**src/rtl/sumador_restador_serial.sv**
```systemverilog
// rtl/sumador_restador_serial.sv - digit-serial add/subtract unit with start/busy/done handshake
// Operands enter LSB-first, DIGIT bits per clock; sign, magnitude and overflow are resolved on the last digit.
module sumador_restador_serial #(
    parameter int WIDTH = 8,
    parameter int DIGIT = 1
) (
    input  logic             clk,
    input  logic             rst_n,
    input  logic             start,
    input  logic [WIDTH-1:0] A,
    input  logic [WIDTH-1:0] B,
    input  logic             select,
    input  logic             signed_mode,
    output logic             busy,
    output logic             done,
    output logic [WIDTH-1:0] S,
    output logic             Cout,
    output logic             neg,
    output logic [WIDTH:0]   mag,
    output logic             ovf
);

    localparam int N  = WIDTH / DIGIT;
    localparam int CW = (N > 1) ? $clog2(N) : 1;

    typedef enum logic [1:0] {
        IDLE = 2'd0,
        CALC = 2'd1,
        DONE = 2'd2
    } state_t;

    state_t           state;
    logic [WIDTH-1:0] a_sr;
    logic [WIDTH-1:0] b_sr;
    logic [WIDTH-1:0] r_sr;
    logic             carry;
    logic             sel_q;
    logic             sgn_q;
    logic [CW-1:0]    cnt;

    logic [DIGIT:0]   dsum;
    logic [WIDTH-1:0] r_next;
    logic             last;
    logic             cout_f;
    logic             c_msb;
    logic             ext_a;
    logic             ext_b;
    logic             r_top;
    logic [WIDTH:0]   r_full;
    logic             neg_f;
    logic [WIDTH:0]   mag_f;
    logic             ovf_f;

    assign dsum   = {1'b0, a_sr[DIGIT-1:0]} + {1'b0, b_sr[DIGIT-1:0]} + {{DIGIT{1'b0}}, carry};
    assign r_next = (r_sr >> DIGIT) | (WIDTH'(dsum[DIGIT-1:0]) << (WIDTH - DIGIT));
    assign last   = (cnt == CW'(N - 1));
    assign cout_f = dsum[DIGIT];

    // On the last digit the operand MSBs sit at bit DIGIT-1, so the carry into
    // the MSB falls out of the sum bit without a separate carry chain.
    assign c_msb  = a_sr[DIGIT-1] ^ b_sr[DIGIT-1] ^ dsum[DIGIT-1];

    // Bit WIDTH of the exact result: extension bits of A and (possibly inverted) B plus the final carry.
    assign ext_a  = sgn_q & a_sr[DIGIT-1];
    assign ext_b  = sgn_q ? b_sr[DIGIT-1] : sel_q;
    assign r_top  = ext_a ^ ext_b ^ cout_f;
    assign r_full = {r_top, r_next};

    // Unsigned addition is never negative even though its top bit can be set.
    assign neg_f  = (sgn_q | sel_q) & r_top;
    assign mag_f  = neg_f ? (~r_full + (WIDTH+1)'(1)) : r_full;
    assign ovf_f  = sgn_q ? (c_msb ^ cout_f) : (sel_q ? ~cout_f : cout_f);

    always_ff @(posedge clk or negedge rst_n) begin
        if (!rst_n) begin
            state <= IDLE;
            a_sr  <= '0;
            b_sr  <= '0;
            r_sr  <= '0;
            carry <= 1'b0;
            sel_q <= 1'b0;
            sgn_q <= 1'b0;
            cnt   <= '0;
            busy  <= 1'b0;
            done  <= 1'b0;
            S     <= '0;
            Cout  <= 1'b0;
            neg   <= 1'b0;
            mag   <= '0;
            ovf   <= 1'b0;
        end else begin
            case (state)
                IDLE, DONE: begin
                    done <= 1'b0;
                    if (start) begin
                        a_sr  <= A;
                        b_sr  <= B ^ {WIDTH{select}};
                        carry <= select;
                        sel_q <= select;
                        sgn_q <= signed_mode;
                        cnt   <= '0;
                        busy  <= 1'b1;
                        state <= CALC;
                    end else begin
                        state <= IDLE;
                    end
                end
                CALC: begin
                    a_sr  <= a_sr >> DIGIT;
                    b_sr  <= b_sr >> DIGIT;
                    r_sr  <= r_next;
                    carry <= cout_f;
                    cnt   <= cnt + CW'(1);
                    if (last) begin
                        S     <= r_next;
                        Cout  <= cout_f;
                        neg   <= neg_f;
                        mag   <= mag_f;
                        ovf   <= ovf_f;
                        done  <= 1'b1;
                        busy  <= 1'b0;
                        state <= DONE;
                    end
                end
                default: begin
                    state <= IDLE;
                    busy  <= 1'b0;
                    done  <= 1'b0;
                end
            endcase
        end
    end

endmodule

```
**config.mk**
```make
export PLATFORM = ihp-sg13g2
export DESIGN_NAME = sumador_restador_serial
export DESIGN_NICKNAME = d
export VERILOG_FILES = /design/src/rtl/sumador_restador_serial.sv
export SDC_FILE = /design/constraint.sdc
export NUM_CORES = 1
export LEC_CHECK = 0
export BUFFER_PORTS_ARGS = -buffer_cell sg13g2_buf_2
export CORE_ASPECT_RATIO = 0.8
export CORE_MARGIN = 22
export CORE_UTILIZATION = 60
export CTS_BUF_LIST = sg13g2_buf_8 sg13g2_buf_16
export CTS_CLUSTER_SIZE = 4
export DETAILED_ROUTE_END_ITERATION = 10
export PLACE_DENSITY = 0.94
export SLEW_MARGIN = 0
export SYNTH_ARGS = -nofsm -noshare
export SYNTH_HDL_FRONTEND = slang
export SYNTH_SLANG_ARGS = --single-unit
```
**constraint.sdc**
```tcl
create_clock -name clk -period 2.75 [get_ports clk]
set_input_delay 0.4125 -clock clk [delete_from_list [all_inputs] [get_ports clk]]
set_output_delay 0.4125 -clock clk [all_outputs]
set_load 0.05 [all_outputs]
```
==> metrics.yaml, run 1 <==
status: "finished clean"
vias: 1936
power_density_nw_per_um2: 639
yosys_warnings: 1
worstPathRequired_ns: 2.80
routed_wirelength_um: 7960
worst-r2r-setup-slack_ns: 1.42
finalHoldViolations: 0
min_to: "b_sr[1]"
finClkSkew_ns: 0.00270
ys_ff_latch: 51
die_y_um: 122
areaGrowthSynthToFinish_pct: 12.7
tightest_slew_ns: 0.392
vdd_drop_max_v: 0.00452
dp.cells: 287
antenna_cells: 0
fin_crit_sh_pct: 50.8
cts_setup_buffers: 0
drive_gt1_share_pct: 19.9
nFillCells: 310
metal2_length_um: 4250
grt_max_degree: 9
yosys.area.top_type: "dfrbpq_1"
h-tree-depth: 3
multiInputGateArea_um2: 1790
wl_metal3_um: 3330
arrival_ns: 1.44
period_needed_ns: 1.40
hold_class: "reg2reg"
fp-row-count: 20
hpwl_um: 5740
antenna_left: 0
core_area_um2: 7290
clock_latency_ns: 0.17
synth_cell_types: 29
portBuffers: 42
cp-end-kind: "flip-flop"
drv_fanout: 0
slew-limit-headroom_pct: 84.4
clkTransAtPathRegs_ns: 0.03
worstHoldStart: "b_sr[1]"
hold_buffers: 0
io_pins: 43
slew_violations: 0
dr.pass1.iters: 4
nWellTaps: 0
grt_usage_pct: 6.61
die_x_um: 141
seq_area_frac_synth_pct: 55.3
final_nets: 319
fin_util_pct: 69.9
total_leakage_power_nw: 177
gp_congestion: 0.481
clockRootBuffer: "buf_8"
setup-tns-final_ns: 0
grt_pass1_vias: 1893
syn_area_per_cell_um2: 19.1
regToRegEndpoint: "mag[6]"
rsz0062_at_grt: "false"
grt-ovfl-total: 0
grt_pass1_wl_um: 12400
stdcell_count: 301
cts_resized: 0
dieArea_um2: 17200
seqCellArea_um2: 2500
start_kind: "input port"
vias_per_cell: 6.43
hold_slack_ns: 0.292
top_layer: "Metal4"
finalPower_mw: 3.25
cts.sinks: 51
r2r.worst_path.cells: 7
syn_nets: 258
path_class: "in2reg"
clock_path_buffers: 2
regToRegStartpoint: "b_sr[0]"
syn_inst: 237
synth_area_leaders: "dfrbpq_1 (55%), mux2_1 (6.8%), nand2_1 (5.3%)"
synth_top_cell_area_share_pct: 55.3
syn_area_um2: 4520
hold_depth: 2
drc: 0
wl_metal4_um: 377
wl_per_cell_um: 26.4
cts_buffers: 9
start_util_pct: 62.0
antenna_found_initial: 0
crit_fanout: 8
fmax_mhz: 716
maxCapViolations: 0
drt-initial-drc-count: 86
cts_tree: "built"
final-setup-viol-count: 0
synth_ff_type: "dfrbpq_1"
[metal layers]
layer	global-route usage, %	vias up
Metal3	9.79	71
Metal4	0.142	0
Metal2	17.7	885
Metal5	0	-
Metal1	-	980
[kinds of logic (layout without fill, tap and decap cells)]
kind of cell | count (synthesis) | after routing | synth area share [%]
muxes | 17 | 17 | 6.83
DFF | 51 | 51 | 55.3
buffers and inverters | 19 | 83 | 5.18
and+or+nand+nor | 82 | 82 | 14.9
xor gates and xnor gates | 18 | 18 | 5.78
AOI/OAI and AO/OA | 50 | 50 | 12.0
[worst max path at each step]
stage	cells past startpoint	from	to	slack [ns]
detailed placement	7	start	b_sr[3]	1.23
floorplan	5	done	S[0]	1.68
CTS	7	start	b_sr[3]	1.38
global placement	7	start	b_sr[3]	1.32
global route	7	start	b_sr[3]	1.31
finish	7	start	b_sr[3]	1.35
[worst max-delay path, stage by stage]
cell and delay (ns):
buf_2 0.06, nor2b_1 0.34, nor2_2 0.16, buf_1 0.16
buf_1 0.18, nand2_1 0.08, nand2_1 0.06
[synthesized netlist by cell type (3+ instances only)]
cell type  count
mux2_1        17
nor2b_1        7
or2_1          3
dfrbpq_1      51
nand3_1       10
nor2_1        16
a21oi_1        9
a22oi_1       18
inv_1          4
buf_1          7
nand2_1       33
a21o_1         4
nand2b_1       4
buf_8          3
o21ai_1       11
xnor2_1        3
a21oi_2        7
xor2_1        15
[cell usage in the layout, fill, tap and decap left out]
master    synthesis  layout
a22oi_1          18      18
nand3_1          10      10
a21oi_2           7       7
nor3_1            2       2
and2_1            1       1
nor2_1           16      16
nand2b_1          4       4
a21oi_1           9       9
a221oi_1          1       1
buf_1             7      22
inv_2             1       1
or4_1             1       1
nor2b_1           7       7
or2_1             3       3
inv_1             4       9
buf_8             3       9
nor4_1            2       2
dfrbpq_1         51      51
xor2_1           15      15
xnor2_1           3       3
a21o_1            4       4
buf_2             1      42
o21ai_1          11      11
nand3b_1          2       2
mux2_1           17      17
nand2_1          33      33
nor2_2            1       1
[where the power goes]
group	switching, mW	internal, mW
logic	0.702	0.453
registers	0.195	1.48
clock network	0.173	0.246
[state kept, by name (all words and copies together), names as in the netlist, 3 cells and up]
name / cells
S: 8
r_sr: 7
cnt: 3
mag: 8
a_sr: 8
b_sr: 8
[through the flow]
step	instance area, um^2	setup WS (ns)
finish	5090	1.35
global placement	4860	1.32
CTS	5090	1.38
detailed placement	4860	1.23
floorplan	4520	1.68
global route	5090	1.31
[layout make-up]
class / count / area share [%]
sequential: 51 / 49.0
clock inverter: 5 / 0.534
clock buffer: 9 / 4.17
inverter: 5 / 0.570
timing repair buffer: 64 / 10.6
multi-input combinational: 167 / 35.1
(Power assumes the default switching activity.)
==> run 2: changes to the inputs <==
- CORE_UTILIZATION: 60 -> 56
- PLACE_DENSITY: 0.94 -> 0.89
- clock period: 2.75 -> 1.5 ns (I/O delays scaled with it)
==> run 2 against run 1 <==
Against the previous run:
- design area grew 0.43%
- critical path type is now reg2reg
- wire length shrank 3.9%
- clock power grew 85%
==> metrics.yaml, run 2 (synthesis results as in run 1) <==
grt_pass1_wl_um: 11800
slew-limit-headroom_pct: 89.2
rsz0062_at_grt: "false"
grt-ovfl-total: 0
vias_per_cell: 6.09
nWellTaps: 0
antenna_left: 0
drive_gt1_share_pct: 20.1
period_needed_ns: 1.19
cts_tree: "built"
clkTransAtPathRegs_ns: 0.03
io_pins: 43
vdd_drop_max_v: 0.0121
status: "finished clean"
hpwl_um: 6000
wl_per_cell_um: 25.2
crit_buf_inv: 1
cts_setup_buffers: 0
core_area_um2: 7960
dr.pass1.iters: 4
antenna_found_initial: 0
start_kind: "flip-flop"
final-setup-viol-count: 0
seqCellArea_um2: 2500
die_x_um: 144
fin_crit_sh_pct: 79.5
clock_path_buffers: 2
power_density_nw_per_um2: 1160
fp-row-count: 21
mostFrequentLayoutCell: "dfrbpq_1"
hold_class: "in2reg"
final_nets: 321
multiInputGateArea_um2: 1790
routed_wirelength_um: 7650
drv_fanout: 0
vias: 1844
total_leakage_power_nw: 212
final_cell_mix: "dfrbpq_1 (51), buf_2 (42), nand2_1 (33), buf_1 (23), a22oi_1 (18)"
cts_buffers: 9
cts.sinks: 51
setup-tns-final_ns: 0
dieArea_um2: 18000
gp_congestion: 0.491
crit_fanout: 8
cts_resized: 0
hold_buffers: 0
die_y_um: 124
clock_latency_ns: 0.17
tightest_slew_ns: 0.272
antenna_cells: 0
maxCapViolations: 0
h-tree-depth: 3
portBuffers: 42
cpMaxStageDelayCell: "or2_1"
start_util_pct: 56.8
drc: 0
cp-end-kind: "flip-flop"
dp_slack_ns: 0.317
drt-initial-drc-count: 75
worstPathRequired_ns: 1.56
clockRootBuffer: "buf_8"
fmax_mhz: 838
grt_usage_pct: 5.85
path_class: "reg2reg"
layout_setup_ws_ns: 0.307
cp_slowest_stage_delay_ns: 0.24
slew_violations: 0
crit_chain: "nand2b_1, or2_1, buf_1, and2_1, a21o_1"
finalHoldViolations: 0
areaGrowthSynthToFinish_pct: 13.2
arrival_ns: 1.25
grt_max_degree: 9
finClkSkew_ns: 0.00328
hold_slack_ns: 0.243
crit_family: "simple AND/OR/NAND/NOR gates"
grt_pass1_vias: 1832
finalPower_mw: 5.94
nFillCells: 389
[run 2: cell count changes in the layout (fill, tap and decap cells not counted), sizes merged]
cell | before | now
buf | 73 | 75
[run 2: final cells by class]
cell class | count | area share (%)
clock inverters | 5 | 0.532
flip-flops and latches | 51 | 48.8
clock buffers | 9 | 4.15
multi-input cells | 167 | 34.9
inverters | 5 | 0.567
repair buffers | 66 | 11.0
[run 2: power by group]
| group | internal, mW | total [mW] | switching (mW) |
|---|---|---|---|
| Combinational | 0.837 | 2.10 | 1.26 |
| Clock | 0.451 | 0.777 | 0.325 |
| Sequential | 2.72 | 3.06 | 0.337 |
| Total | 4.01 | 5.94 | 1.93 |
[run 2: layer usage]
layer / vias to the layer above / track usage, % / routed length [um]
Metal5: - / 0 / 0
Metal4: 0 / 0 / 141
Metal3: 34 / 8.64 / 3070
Metal2: 822 / 15.7 / 4440
Metal1: 988 / - / -
[run 2: metrics by stage]
step                instances  instance area (um^2)  utilization, %
floorplan                 237                  4520               -
global placement          289                  4880            61.2
detailed placement        289                  4880            61.2
CTS                       303                  5120            64.3
global route              303                  5120            64.3
finish                    303                  5120            64.3
[run 2: path summary, 6_finish.rpt]
kind,start,endpoint,slack (ns),cells past startpoint
worst max-delay path,done,mag[8],0.31,5
worst min-delay path,A[6],a_sr[6],0.24,3
worst max register to register,done,mag[8],0.31,5
worst min register to register,b_sr[3],b_sr[3],0.29,2
max in group asynchronous,rst_n,cnt[2],0.80,3
min in group asynchronous,rst_n,mag[1],0.27,1
[run 2: worst register-to-register path, stage delays in order (launching register included)]
cell and delay (ns):
dfrbpq_1 0.20, nand2b_1 0.18, or2_1 0.24, buf_1 0.20, and2_1 0.14, a21o_1 0.11
==> run 3: changes to the inputs <==
- clock period: 1.5 -> 1.14 ns (I/O delays scaled with it)
==> run 3 against run 2 <==
Against the previous run:
- count of clock-buffer cells in the layout unchanged
- sequential share of layout area shrank 1.2 points
- combinational power is 38% higher
- sequential power grew 31%
- hold slack worse by 0.060 ns
- highest routed layer unchanged
- die area is the same
- largest power group unchanged
==> metrics.yaml, run 3 (synthesis results as in run 1) <==
worstPathRequired_ns: 1.19
tightest_slew_ns: 0.197
drv_fanout: 0
final-setup-viol-count: 0
antenna_cells: 0
routed_wirelength_um: 8170
crit_top_cell: "a21oi_2"
crit_buf_inv: 0
cp-end-kind: "flip-flop"
grt_max_degree: 9
antenna_found_initial: 0
start_util_pct: 56.8
gp_congestion: 0.491
clock_latency_ns: 0.18
crit_family: "flip-flops"
die_x_um: 144
wl_per_cell_um: 25.9
finClkSkew_ns: 0.00373
maxCapViolations: 0
vdd_drop_max_v: 0.00922
portBuffers: 42
fp-row-count: 21
grt_pass1_vias: 1972
cp_slowest_stage_delay_ns: 0.23
layout_setup_ws_ns: 0.0741
io_pins: 43
hold_class: "in2reg"
dieArea_um2: 18000
cts.sinks: 51
crit_fanout: 8
mostFrequentLayoutCell: "dfrbpq_1"
period_needed_ns: 1.07
path_class: "reg2reg"
power_density_nw_per_um2: 1510
grt_pass1_wl_um: 12700
drc: 0
cts_setup_buffers: 0
rsz0062_at_grt: "false"
core_area_um2: 7960
dr.pass1.iters: 4
vias: 1971
clkTransAtPathRegs_ns: 0.03
final_nets: 333
clock_path_buffers: 2
h-tree-depth: 3
finalHoldViolations: 0
grt_usage_pct: 6.40
antenna_left: 0
setup-tns-final_ns: 0
die_y_um: 124
vias_per_cell: 6.26
grt-ovfl-total: 0
drive_gt1_share_pct: 21.6
slew-limit-headroom_pct: 92.1
start_kind: "flip-flop"
fin_crit_sh_pct: 93.5
clockRootBuffer: "buf_8"
final_cell_mix: "dfrbpq_1 (51), buf_2 (47), nand2_1 (33), buf_1 (29), a22oi_1 (18)"
total_leakage_power_nw: 211
cts_tree: "built"
cts_resized: 0
cts_buffers: 9
arrival_ns: 1.12
fmax_mhz: 938
cpMaxStageDelayCell: "dfrbpq_1"
drt-initial-drc-count: 124
hpwl_um: 6210
nWellTaps: 0
dp.cells: 301
hold_buffers: 0
areaGrowthSynthToFinish_pct: 16.1
dp_slack_ns: 0.0913
slew_violations: 0
crit_chain: "mux2_1, a21oi_2, nand3_1, xor2_1, a21oi_2"
status: "finished clean"
stdcell_count: 315
[run 3: cell types whose count changed in the layout (fill, tap and decap cells not counted), sizes merged]
cell	delta
buf	+12
[run 3: final timing paths]
check,cells past startpoint,slack (ns),startpoint,endpoint
min in group asynchronous,2,0.31,rst_n,mag[1]
min reg2reg,2,0.29,S[7],S[7]
max in group asynchronous,3,0.56,rst_n,b_sr[7]
max reg2reg,5,0.07,b_sr[0],mag[5]
max,5,0.07,b_sr[0],mag[5]
min,3,0.18,A[1],a_sr[1]
[run 3: worst min-delay path, delay by kind of cell]
family                 cells  cell delay (ns)
and+or+nand+nor            1             0.03
buffers and inverters      1             0.05
AOI/OAI and AO/OA          1             0.05
[run 3: per-stage QoR]
step	util, %	power (mW)	hold slack, ns	instance area [um^2]
6_report	65.9	7.95	0.183	5250
5_1_grt	65.9	8.33	0.178	5250
4_1_cts	65.8	7.96	0.175	5240
3_5_place_dp	62.8	6.90	0.279	5000
3_3_place_gp	62.8	6.77	0.277	5000
2_1_floorplan	-	6.18	0.267	4520
[run 3: area by class of cell]
cell class,count,area [um^2]
Fill cell,357,2710
Sequential cell,51,2500
Multi-Input combinational cell,167,1800
Timing Repair Buffer,78,684
Clock buffer,9,212
Inverter,5,29.0
Clock inverter,5,27.2
[run 3: routing by layer]
layer | share of wire (%) | track usage, % | wire (um) | vias to the layer above
Metal2 | 55 | 17.3 | 4530 | 906
Metal4 | 3.7 | 0.182 | 305 | 0
Metal1 | - | - | - | 1008
Metal5 | 0 | 0 | 0 | -
Metal3 | 41 | 9.22 | 3340 | 57
[run 3: power breakdown]
part	switching (mW)	internal [mW]
combinational	1.74	1.16
sequential	0.439	3.58
clock	0.428	0.594
total	2.61	5.34
